[src/rtl/sparhixcel_pkg.sv]
// Shared constants and FSM state type for the weight fetch scheduler.
package sparhixcel_pkg;

    localparam int N_ROWS_ARRAY        = 9;
    localparam int F_WIDTH             = 8;
    localparam int SIG_ADDRS_WIDTH     = 10;
    localparam int COUNTER_ROUND_WIDTH = 3;

    typedef enum logic [2:0] {
        WFS_IDLE,
        WFS_FETCH,
        WFS_CAPTURE,
        WFS_READY,
        WFS_DONE
    } wfs_state_t;

endpackage

[src/rtl/weight_reg_bank.sv]
// Flat weight register with load enable and asynchronous clear.
module weight_reg_bank #(
    parameter int W = 72
) (
    input  logic         clk_i,
    input  logic         rd_weight_rst,
    input  logic         load,
    input  logic [W-1:0] d,
    output logic [W-1:0] q
);

    always_ff @(posedge clk_i or posedge rd_weight_rst) begin
        if (rd_weight_rst) begin
            q <= '0;
        end else if (load) begin
            q <= d;
        end
    end

endmodule

[src/rtl/weight_fetch_scheduler.sv]
// Weight fetch scheduler; SPARHIXCEL_WPREFETCH_EN selects
// double-buffered prefetch, otherwise single-buffer fetch on demand.
module weight_fetch_scheduler #(
    parameter int N_ROWS_ARRAY        = sparhixcel_pkg::N_ROWS_ARRAY,
    parameter int F_WIDTH             = sparhixcel_pkg::F_WIDTH,
    parameter int SIG_ADDRS_WIDTH     = sparhixcel_pkg::SIG_ADDRS_WIDTH,
    parameter int COUNTER_ROUND_WIDTH = sparhixcel_pkg::COUNTER_ROUND_WIDTH
) (
    input  logic                              clk_i,
    input  logic                              rd_weight_rst,
    input  logic                              start_i,
    input  logic [SIG_ADDRS_WIDTH-1:0]        base_addr_i,
    input  logic [COUNTER_ROUND_WIDTH-1:0]    n_round_weight_i,
    input  logic                              swap_i,
    output logic                              swap_ack_o,
    output logic                              mem_rd_o,
    output logic [SIG_ADDRS_WIDTH-1:0]        mem_addr_o,
    input  logic [N_ROWS_ARRAY*F_WIDTH-1:0]   mem_data_i,
    output logic [N_ROWS_ARRAY*F_WIDTH-1:0]   weight_o,
    output logic                              shadow_valid_o,
    output logic [COUNTER_ROUND_WIDTH-1:0]    round_o,
    output logic                              busy_o,
    output logic                              done_o
);
    import sparhixcel_pkg::*;

    localparam int WW = N_ROWS_ARRAY * F_WIDTH;

    wfs_state_t state, state_nxt;

    logic [SIG_ADDRS_WIDTH-1:0]     base_q;
    logic [COUNTER_ROUND_WIDTH-1:0] n_q;
    logic [COUNTER_ROUND_WIDTH-1:0] fetch_idx;
    logic [COUNTER_ROUND_WIDTH-1:0] round_q;
    logic                           latch;
    logic                           commit;
    logic                           more;
    logic [WW-1:0]                  active_d;

    assign more = fetch_idx < n_q;

    always_ff @(posedge clk_i or posedge rd_weight_rst) begin
        if (rd_weight_rst) begin
            state <= WFS_IDLE;
        end else begin
            state <= state_nxt;
        end
    end

    always_comb begin
        state_nxt  = state;
        latch      = 1'b0;
        commit     = 1'b0;
        swap_ack_o = 1'b0;
        unique case (state)
            WFS_IDLE: begin
                if (start_i) begin
                    if (n_round_weight_i == '0) begin
                        state_nxt = WFS_DONE;
                    end else begin
                        latch = 1'b1;
`ifdef SPARHIXCEL_WPREFETCH_EN
                        state_nxt = WFS_FETCH;
`else
                        state_nxt = WFS_READY;
`endif
                    end
                end
            end
            WFS_FETCH: state_nxt = WFS_CAPTURE;
            WFS_CAPTURE: begin
`ifdef SPARHIXCEL_WPREFETCH_EN
                state_nxt = WFS_READY;
`else
                swap_ack_o = 1'b1;
                commit     = 1'b1;
                state_nxt  = more ? WFS_READY : WFS_DONE;
`endif
            end
            WFS_READY: begin
`ifdef SPARHIXCEL_WPREFETCH_EN
                if (swap_i) begin
                    swap_ack_o = 1'b1;
                    commit     = 1'b1;
                    state_nxt  = more ? WFS_FETCH : WFS_DONE;
                end
`else
                if (swap_i) begin
                    state_nxt = WFS_FETCH;
                end
`endif
            end
            WFS_DONE: state_nxt = WFS_IDLE;
            default:  state_nxt = WFS_IDLE;
        endcase
    end

    always_ff @(posedge clk_i or posedge rd_weight_rst) begin
        if (rd_weight_rst) begin
            base_q    <= '0;
            n_q       <= '0;
            fetch_idx <= '0;
            round_q   <= '0;
        end else begin
            if (latch) begin
                base_q    <= base_addr_i;
                n_q       <= n_round_weight_i;
                fetch_idx <= '0;
                round_q   <= '0;
            end
            if (state == WFS_FETCH) begin
                fetch_idx <= fetch_idx + COUNTER_ROUND_WIDTH'(1);
            end
            if (commit) begin
                round_q <= round_q + COUNTER_ROUND_WIDTH'(1);
            end
        end
    end

    assign busy_o     = state != WFS_IDLE;
    assign done_o     = state == WFS_DONE;
    assign mem_rd_o   = state == WFS_FETCH;
    assign mem_addr_o = mem_rd_o
                      ? base_q + SIG_ADDRS_WIDTH'(fetch_idx)
                      : '0;
    assign round_o    = round_q;

`ifdef SPARHIXCEL_WPREFETCH_EN
    logic          shadow_valid_q;
    logic [WW-1:0] shadow_q;

    always_ff @(posedge clk_i or posedge rd_weight_rst) begin
        if (rd_weight_rst) begin
            shadow_valid_q <= 1'b0;
        end else if (state == WFS_CAPTURE) begin
            shadow_valid_q <= 1'b1;
        end else if (commit) begin
            shadow_valid_q <= 1'b0;
        end
    end

    weight_reg_bank #(.W(WW)) u_shadow (
        .clk_i         (clk_i),
        .rd_weight_rst (rd_weight_rst),
        .load          (state == WFS_CAPTURE),
        .d             (mem_data_i),
        .q             (shadow_q)
    );

    assign active_d       = shadow_q;
    assign shadow_valid_o = shadow_valid_q;
`else
    assign active_d       = mem_data_i;
    assign shadow_valid_o = 1'b0;
`endif

    weight_reg_bank #(.W(WW)) u_active (
        .clk_i         (clk_i),
        .rd_weight_rst (rd_weight_rst),
        .load          (commit),
        .d             (active_d),
        .q             (weight_o)
    );

endmodule
[config.mk]
export PLATFORM = ihp-sg13g2
export DESIGN_NAME = weight_fetch_scheduler
export DESIGN_NICKNAME = d
export VERILOG_FILES = /design/src/rtl/sparhixcel_pkg.sv /design/src/rtl/weight_reg_bank.sv /design/src/rtl/weight_fetch_scheduler.sv
export SDC_FILE = /design/constraint.sdc
export NUM_CORES = 1
export LEC_CHECK = 0
export CAP_MARGIN = 20
export CORE_MARGIN = 30
export CORE_UTILIZATION = 30
export DETAILED_ROUTE_END_ITERATION = 12
export DONT_BUFFER_PORTS = 1
export GPL_TIMING_DRIVEN = 0
export PLACE_DENSITY = 0.56
export RECOVER_POWER = 50
export SLEW_MARGIN = 10
export SYNTH_ARGS = -nofsm -noshare
export SYNTH_HDL_FRONTEND = slang
export SYNTH_HIERARCHICAL = 1
export SYNTH_SLANG_ARGS = --single-unit
[constraint.sdc]
create_clock -name clk_i -period 2.3 [get_ports clk_i]
set_clock_uncertainty 0.05 [all_clocks]
set_input_delay 0.23 -clock clk_i [delete_from_list [all_inputs] [get_ports clk_i]]
set_output_delay 0.23 -clock clk_i [all_outputs]
set_load 0.01 [all_outputs]
* Yosys cells after proc, flatten, opt, wreduce, memory -nomap -nowiden
Index checks and enable logic that the tools add are counted.
Cells by class: add/subtract/negate cells 3, multiply operators 0, divide/modulo/power cells 0, order comparisons 1, eq/ne operators 6, shifts and indexed selects 0, multiplexer cells 13, bitwise logic cells 0, reductions and logical operators 6
Operators with widths (count):
- $mux 3 | 7
- $pmux 3 s4 | 1
- $add 10x3->10 | 1
- $mux 10 | 1
- $add 3x1->3 const B | 2
- $eq 3x2->1 const B | 2
- $logic_not 3->1 | 2
- $mux 1 | 4
- $ne 2x2->1 const B | 2
- $reduce_bool 2->1 | 2
- $eq 3x1->1 const B | 1
- $eq 3x3->1 const B | 1
- $lt 3x3->1 | 1
- $reduce_bool 3->1 | 1
- $reduce_and 2->1 | 1
Word-level totals: bits in registers 94, latch bits 0, bits in writable memories 0, memory bits (read-only) 0, bits of input ports 89, logic and storage cells 35, memories 0

* Depth between registers and ports, before layout
Gate-level depths: netlist (run 1).
depth after elaboration 6, gate-level depth with buffers 7, gate-level depth less buffers 5

* Modules after synthesis
Netlist (run 1), hierarchy kept.
Modules (own cells, without submodules):
- weight_reg_bank | times used 1, cells an instance 153, area each 5205.5 µm²
- weight_fetch_scheduler | times used 1, cells an instance 144, area each 2418.6 µm²

* Worst setup path before layout (run 1)
Ideal clock, no wire load.
path kind reg-to-output, start register fetch_idx[1], end output port mem_addr_o[9], arrival 920 ps, data required time 2020 ps, path slack 1100 ps, cell stages (with the launch flop) 6, cell sequence dfrbpq_1 buf_16 or2_1 a221oi_1 nor3_1 mux2_1
Between the ends: word-level cells in the longest chain between the ends 2
Ends and longest elaborated chain:
- start, declared | RTL line weight_fetch_scheduler.sv:33 | logic [COUNTER_ROUND_WIDTH-1:0] fetch_idx;
- start signal, assigned | RTL line weight_fetch_scheduler.sv:112 | fetch_idx <= fetch_idx + COUNTER_ROUND_WIDTH'(1);
- $add 10x3->10 | RTL line weight_fetch_scheduler.sv:124 | ? base_q + SIG_ADDRS_WIDTH'(fetch_idx)
- $mux 10 | RTL line weight_fetch_scheduler.sv:124
- end, declared | RTL line weight_fetch_scheduler.sv:17 | output logic [SIG_ADDRS_WIDTH-1:0] mem_addr_o,
Every way passes these cells.

* Worst setup path after layout (run 1)
start register state[0], end register u_active.q[39]
Between the ends: word-level cells in the longest chain between the ends 2
Ends and longest elaborated chain:
- start, declared | RTL line weight_fetch_scheduler.sv:29 | wfs_state_t state, state_nxt;
- start signal, assigned | RTL line weight_fetch_scheduler.sv:46 | state <= state_nxt;
- $eq 3x2->1
- $mux 1
- named net swap_ack_o | RTL line weight_fetch_scheduler.sv:15 | output logic swap_ack_o,
- end signal, assigned | RTL line weight_reg_bank.sv:14 | q <= '0;
- end signal, assigned | RTL line weight_reg_bank.sv:16 | q <= d;
- end, declared | RTL line weight_reg_bank.sv:9 | output logic [W-1:0] q
The timed path passes the listed nets, and every way through them passes these cells. A chain may end at the register's enable or synchronous reset.

==> results of run 1 <==
## routing by layer
| metal | share of wire (%) | vias up |
|---|---|---|
| Metal4 | 0.13 | 0 |
| Metal5 | 0 | - |
| Metal3 | 48 | 6 |
| Metal2 | 52 | 1241 |
| Metal1 | - | 1349 |
## path summary, 6_finish.rpt
check	from	endpoint	slack [ns]
worst max-delay path	state[0]	u_active/q[39]	0.34
worst min-delay path	mem_data_i[16]	u_active/q[16]	0.02
worst max register to register	state[0]	u_active/q[39]	0.34
worst min register to register	n_q[0]	n_q[0]	0.27
max in group asynchronous	rd_weight_rst	u_active/q[26]	1.27
min in group asynchronous	rd_weight_rst	base_q[8]	0.18
## stage by stage
step / hold WS, ns / std cells / utilization, %
4_1_cts: 0.000670 / 403 / 37.8
3_3_place_gp: 0.259 / 297 / 30.2
6_report: 0.0159 / 417 / 38.7
2_1_floorplan: 0.247 / 297 / -
5_1_grt: 0.000134 / 417 / 38.7
3_5_place_dp: 0.259 / 326 / 31.1
## power breakdown
group          internal, W  switching (W)
Clock              0.00104       0.000480
Sequential         0.00338       0.000623
Combinational      0.00137       0.000744
## layout make-up
| cell class | count | area [um2] |
|---|---|---|
| tie | 1 | 7.26 |
| clock buffer | 17 | 749 |
| timing repair buffer | 101 | 1380 |
| multi-input combinational | 177 | 2470 |
| sequential | 94 | 4600 |
| clock inverter | 2 | 10.9 |
| buffer | 15 | 484 |
| inverter | 10 | 54.4 |
| fill | 1459 | 15500 |
## synthesized netlist by cell type, types with 2 or more instances
cell	instances
sg13g2_dfrbpq_1	94
sg13g2_mux2_1	87
sg13g2_nor2_1	14
sg13g2_inv_1	10
sg13g2_o21ai_1	10
sg13g2_and2_1	9
sg13g2_buf_16	9
sg13g2_nand3_1	8
sg13g2_nand2_1	7
sg13g2_a21oi_1	6
sg13g2_xnor2_1	6
sg13g2_nor3_1	4
sg13g2_nand3b_1	3
sg13g2_nand4_1	3
sg13g2_nor2b_1	3
sg13g2_or2_1	3
sg13g2_or3_1	3
sg13g2_a221oi_1	2
sg13g2_buf_1	2
sg13g2_buf_4	2
sg13g2_mux2_2	2
## sequential cells by signal, summed over array words and instances, names as in the netlist
register,cells
round_o,3
u_active/q,72
base_q,10
fetch_idx,3
n_q,3
state,3
## cells in the final DEF, fill, tap and decap left out
master	netlist	final
sg13g2_a21o_1	1	1
sg13g2_a21oi_1	6	6
sg13g2_a221oi_1	2	2
sg13g2_a22oi_1	1	1
sg13g2_and2_1	9	9
sg13g2_and3_1	1	1
sg13g2_buf_1	2	31
sg13g2_buf_16	9	25
sg13g2_buf_2	1	2
sg13g2_buf_4	2	2
sg13g2_buf_8	1	2
sg13g2_dfrbpq_1	94	94
sg13g2_dlygate4sd3_1	0	71
sg13g2_inv_1	10	12
sg13g2_mux2_1	87	87
sg13g2_mux2_2	2	2
sg13g2_nand2_1	7	7
sg13g2_nand2b_1	1	1
sg13g2_nand3_1	8	8
sg13g2_nand3b_1	3	3
sg13g2_nand4_1	3	3
sg13g2_nor2_1	14	14
sg13g2_nor2b_1	3	3
sg13g2_nor3_1	4	4
sg13g2_nor3_2	1	1
sg13g2_nor4_1	1	1
sg13g2_o21ai_1	10	10
sg13g2_or2_1	3	3
sg13g2_or3_1	3	3
sg13g2_tielo	1	1
sg13g2_xnor2_1	6	6
sg13g2_xor2_1	1	1
## timing repair
item,4_1_cts,5_1_grt
hold endpoints to repair,58,13
hold buffers,58,13
gates resized for setup,1,0
setup buffers,0,0
setup endpoints to repair,8,0
## cell families (layout without fill, tap and decap cells)
family                 after synthesis  in the layout
XOR/XNOR                             7              7
multiplexers                        89             89
flip-flops                          94             94
buffers and inverters               25            145
other                                1              1
AO/OA/AOI/OAI                       20             20
AND/OR/NAND/NOR                     61             61
==> results.txt, run 1 <==
* Post-synthesis mux area share: a little over a fifth
- Number of clock sinks seen by CTS: 94
* Number of DRC violations after detailed routing: 0
* Routed wire per std cell: 44.5 um
* Chip Height: 219 um
- For the worst-skew pair, the clock arrives at the later sink with an insertion delay of 0.30 ns.
- The mapped netlist covers 7620 um2.
* Number of well taps: 0
- Max_slew headroom: 84.2%
* Yosys reg bits: 94
- Area enclosed by the die boundary: between 40000 and 50000 um2
* Final worst slack: around 0.34 ns
- Total power: 0.00764 W
- Combined global-route utilization of all metal layers: 5.12%
- Port Buffer Count: 0
- Detailed routing placed a total of roughly 25 um of wire on Metal4.
* Post-DP HPWL: 14800 um
- Total Nets Final: 506
- GR Util Metal2: 11.7%
- Width of the die: about 220 um
* Classification of the worst-slack hold path: primary input to flip-flop
* Share of post-route cells with drive strength above 1: 8.15%
- STA classifies the critical path startpoint as a flip-flop.
* Clock transition at the register clock pins on the worst setup and hold paths after CTS: 0.03 ns
- Grouping stages by cell kind, the critical path spends the most delay in buffers and inverters.
- Core region area: 25200 um2
* Vias in the first global route: 2804
- A synthesized cell averages 25.7 um2.
- Basic-gate share of the synthesized area counting and, or, nand and nor cells: 7.28%
- The tool flagged a number of max-cap violations equal to 0.
* Peak supply drop: 3.59 mV
- Synthesized net count: 386
- The most used flip-flop cell after synthesis is sg13g2_dfrbpq_1.
- Longest individual stage delay on the worst path: 0.27 ns
- Static leakage: 1070 nW
* Violations in the final reports: max-fanout violations
- Mapped Cells: 297
- Number of H-tree levels: 4
- OpenSTA, run right after detailed placement, puts the worst setup slack at -0.0283 ns.
- Pin slew with the least headroom to its limit: 0.396 ns
* Top-area cell type share of the netlist area: approximately 60%
* Fraction of the cycle the final worst path needs: 85.1%
- Status: finished, violations left
- The worst path in the final design needs a cycle of a little under 2 ns, including I/O delays and setup.
* Wire length the detailed router placed on Metal2: around 9600 um
- Summed over all failing endpoints, the final setup total negative slack is 0 ns.
* Root buffer cell: sg13g2_buf_8
* Final slew viol count: 0
- Type of the worst setup path: flip-flop to flip-flop
* Cells along the critical path: buf_2 -> buf_1 -> inv_1 -> nand2_1 -> inv_1 -> buf_16 -> buf_2 -> buf_16 -> buf_1 -> mux2_1
* Total length of routed Metal3 wires: roughly 9000 um
* Clock tree from TritonCTS: done
* Count of final hold-check violations: 0
* Compound-cell area share of the yosys netlist: 2.59%
- The max-fanout violation count is 1.
- The clock passes through at most 2 buffers.
- Worst Path Buf+Inv: 8
* I/O pin count: 179
* Wire length of the first global-routing pass: 25500 um
- Summing all placed instances gives a cell area of ~7800 um2.
- Detailed-route vias per instance: roughly 6.2
- GR Layer Usage Metal4: 0%
- Routability congestion estimate: 0.589
- Antenna diodes: 0
- Relative to the synthesized area, the layout overhead comes to 28.1%.
- Along the worst hold path, the cell count comes to 1.
- Setup violations remaining at the end of the flow were counted as 0.
- Entering global routing, the biggest net connects 17 pins.
- Counting distinct cell types in the post-synthesis netlist gives 31.
* Arrival time worst endpoint: 2.08 ns
- In this run the number of cells on the critical path is 10.
* DRT antenna net count: 0
- Worst r2r path cells: 10
- The initial antenna violation count is 0.
- Worst path slowest cell: sg13g2_buf_2
- In this run, the number of DRC markers left after iteration 0 of detailed routing was 104.
- Total via count in the routed design: roughly 2600
* Fmax: 511 MHz
* Grt total ovfl: 0
* GRT busiest layer: Metal2
- STA classifies the critical path endpoint as a flip-flop.
- After floorplanning, the core was divided into 42 placement rows.
* Post-route design area: 9760 um2
- For the worst setup path, the data required time is 2.43 ns.
- By area, the combinational part of the netlist is dominated by multiplexers.
- Crit-path max FO: 8
- Number of CTS-inserted buffers: 17
* Xor/xnor cell area share of the yosys netlist: 1.33%
- Power density of the placed cells: 782 nW/um2
- For this run, global-route usage on Metal3 was measured as a little under a tenth.
- After synthesis, the cell types taking the most area are sg13g2_dfrbpq_1 60%, sg13g2_mux2_1 21%, sg13g2_buf_16 5.4%.
- Setup repair after global routing left no endpoint under its margin.
- The first TritonRoute pass finished after 4 iterations.
- Yosys printed 4 warnings.
- Summed over all instances, the cell type with the most area after synthesis is sg13g2_dfrbpq_1.
- Initial cell density of the core: just over 30%
- Sequential cell area fraction in the yosys report: 60.4%
- Detailed Route WL: about 19000 um
(Power assumes the default switching activity.)
==> run 2: changes to the inputs <==
--- a/config.mk
+++ b/config.mk
@@ -5,13 +5,13 @@
 export SDC_FILE = /design/constraint.sdc
 export NUM_CORES = 1
 export LEC_CHECK = 0
+export BUFFER_PORTS_ARGS = -buffer_cell sg13g2_buf_2
 export CAP_MARGIN = 20
 export CORE_MARGIN = 30
 export CORE_UTILIZATION = 30
 export DETAILED_ROUTE_END_ITERATION = 12
-export DONT_BUFFER_PORTS = 1
 export GPL_TIMING_DRIVEN = 0
-export PLACE_DENSITY = 0.56
+export PLACE_DENSITY = 0.64
 export RECOVER_POWER = 50
 export SLEW_MARGIN = 10
 export SYNTH_ARGS = -nofsm -noshare
==> run 2 against run 1 <==
  * The flow still finishes with violations (max-fanout violations)
  * Cell count grew 25%
  * Combinational power grew 30%
  * Sequential share of layout area shrank 1.4 points
  * Worst hold slack gained 0.050 ns
  * Setup slack lost 0.021 ns
  * Largest cell class unchanged
==> results.txt, run 2 (synthesis results as in run 1) <==
- Status: finished, violations left (unchanged)
- Violations in the final reports: max-fanout violations (unchanged)
- The detailed-route via count was 3010 (was 2596).
- The root buffer selected by CTS is sg13g2_buf_8 (unchanged).
- Data required time of the worst path: 2.02 ns (was 2.43 ns)
* Combined global-route utilization of all metal layers: 5.38% (was 5.12%)
* Number of setup buffers added after CTS: 0 (unchanged)
- The launching element type of the critical path is a flip-flop (unchanged).
* Vias in the first global route: 3403 (was 2804)
* CTS max path bufs: 2 (unchanged)
* Clock period minus worst slack: 1.98 ns (was 1.96 ns)
- The global-route wire length before repair came to 27300 um (was 25500 um).
* Width of the die: 219 um (unchanged)
- The final instance area is 10100 um2 (was 9760 um2).
- Total Nets Final: 610 (was 506)
- The residual antenna-violating net count after detailed routing was 0 (unchanged).
* RSZ-0062 raised after global routing: false (unchanged)
- Maxcap violations: 0 (unchanged)
* Arrival time worst endpoint: 1.70 ns (was 2.08 ns)
- GR Util Metal2: 12.0% (was 11.7%)
* Number of setup violations in the final report: 0 (unchanged)
- The number of port buffers was 177 (was 0).
- The count of inserted tapcells was 0 (unchanged).
- The insertion delay of the later-clocked pin in the worst-skew pair came to 0.30 ns (about the same).
- Total length of routed Metal3 wires: 9650 um (was 8960 um)
- Final worst slack: 0.323 ns (was 0.343 ns)
* Worst path slowest cell: sg13g2_a221oi_1 (was sg13g2_buf_2)
- The post-placement cell area was 9430 um2 (was 7830 um2).
* Metal3 track demand over resource in global routing: 9.72% (was 9.03%)
- The cell area power density came to 790 nW/um2 (was 782 nW/um2).
* Routed wire per std cell: 37.0 um (was 44.5 um)
* Max_slew headroom: 80.0% (was 84.2%)
- Top library cells by usage in the layout, fill and taps aside: 108 x sg13g2_buf_2, 100 x sg13g2_buf_1, 94 x sg13g2_dfrbpq_1 (was 94 x sg13g2_dfrbpq_1, 87 x sg13g2_mux2_1, 71 x sg13g2_dlygate4sd3_1).
- The delay contributed by the slowest stage of the critical path came to 0.41 ns (was 0.27 ns).
- Routed length on Metal4: 121 um (was 25 um)
- Grt total ovfl: 0 (unchanged)
- Rows: 42 (unchanged)
- The count of hold-fix buffers inserted at cts is 0 (was 58).
- The synthesis-to-layout area growth came to 32.0% (was 28.1%).
- Wire length the detailed router placed on Metal2: 9480 um (was 9550 um)
- Crit-path max FO: 8 (unchanged)
* Share of post-route cells with drive strength above 1: 26.9% (was 8.15%)
- The initial antenna violation count came to 0 (unchanged).
* Final-layout setup total negative slack: 0 ns (unchanged)
* Worst Min Path Start: mem_data_i[2] (was mem_data_i[16])
- Worst setup path start: fetch_idx[1] (was state[0])
- The first-pass iteration count of the detailed router is 7 (was 4).
* Beginning of the worst register-to-register path: state[0] (unchanged)
- The top-level I/O count was 179 (unchanged).
- The commonest non-fill, non-tap cell in the layout is sg13g2_buf_2 (was sg13g2_dfrbpq_1).
- Clock tree from TritonCTS: done (unchanged)
- Number of clock sinks seen by CTS: 94 (unchanged)
- Static leakage: 1030 nW (was 1070 nW)
* Post-route core utilization: 39.9% (was 38.7%)
- Cells along the critical path: buf_16 -> buf_1 -> or2_1 -> a221oi_1 -> nor3_1 -> mux2_1 -> buf_2 (was buf_2 -> buf_1 -> inv_1 -> nand2_1 -> inv_1 -> buf_16 -> buf_2 -> buf_16 -> buf_1 -> mux2_1)
* Detailed Route WL: 19300 um (was 18500 um)
* Largest register FFs: 72 (unchanged)
- Detailed-route vias per instance: 5.78 (was 6.23)
- The worst hold slack across all endpoints came to 0.0661 ns (was 0.0159 ns).
* Core region area: 25200 um2 (unchanged)
- The post-placement setup slack was 0.164 ns (was -0.0283 ns).
- The height of the chip is 219 um (unchanged).
- Fmax: 506 MHz (was 511 MHz)
- The maximum resistive drop on vdd was 7.11 mV (was 3.59 mV).
- The clock transition at the registers of the reported paths is 0.03 ns (about the same).
- Number of CTS-inserted buffers: 17 (unchanged)
- The kind of capture point of the worst setup path is an output pin (was flip-flop).
* Classification of the worst-slack hold path: primary input to flip-flop (unchanged)
- Number of max-fanout violations in the final report: 1 (unchanged)
- The critical path start-end classification is flip-flop to output pin (was flip-flop to flip-flop).
- Pin slew with the least headroom to its limit: 0.501 ns (was 0.396 ns)
- The H-tree level count came to 4 (unchanged).
- Leading registers by flop count: u_active/q x72, base_q x10 (unchanged)
* Antenna diodes: 0 (unchanged)
- The period utilization is 86.0% (was 85.1%).
- The highest-utilization routing layer at the global route stage is Metal2 (unchanged).
- The overall die area is 48100 um2 (unchanged).
- The hold violation count in the final report was 0 (unchanged).
- Post-cts repair resize count: 0 (was 1)
* Routability congestion estimate: 0.602 (was 0.589)
* Number of DRC violations after detailed routing: 0 (unchanged)
- The HPWL reported at the end of detailed placement was 16300 um (was 14800 um).
- The count of routing violations after the opening detailed-route iteration was 109 (was 104).
* Top reg by flops: u_active/q (unchanged)
* Worst Path Buf+Inv: 3 (was 8)
* GR Layer Usage Metal4: 0% (unchanged)
- The largest net degree at the start of global routing was 17 (unchanged).
- The critical path's top delay family was compound AO/OA/AOI/OAI gates (was buffers and inverters).
* Initial cell density of the core: 30.2% (unchanged)
* Final slew viol count: 0 (unchanged)
## run 2: final cells by class
cell class                 count  area [um2]
multi-input combinational    177        2470
fill                        1533       15200
buffer                        15         484
tie                            1        7.26
sequential                    94        4600
inverter                      10        54.4
clock buffer                  17         749
clock inverter                 2        10.9
timing repair buffer         205        1680
## run 2: worst paths after layout
path / endpoint / slack [ns] / cells past startpoint
min reg2reg: round_o[2] / 0.24 / 1
max reg2reg: u_active/q[44] / 0.43 / 10
min in group asynchronous: n_q[0] / 0.37 / 3
min: u_active/q[2] / 0.07 / 2
max: mem_addr_o[8] / 0.32 / 7
max in group asynchronous: u_active/q[56] / 1.21 / 6
## run 2: metal layers
metal	up-vias	share of wire, %
Metal3	19	50
Metal5	-	0
Metal4	0	0.63
Metal2	1429	49
Metal1	1562	-
## run 2: per-stage QoR
step | cells | power (W)
final | 521 | 0.00795
after global placement | 474 | 0.00650
after detailed placement | 502 | 0.00666
after CTS | 521 | 0.00820
after floorplan | 297 | 0.00552
after global routing | 521 | 0.00836
## run 2: report_power, final
part	internal [W]	switching, W
clock	0.00104	0.000478
combinational	0.00158	0.00115
sequential	0.00337	0.000321
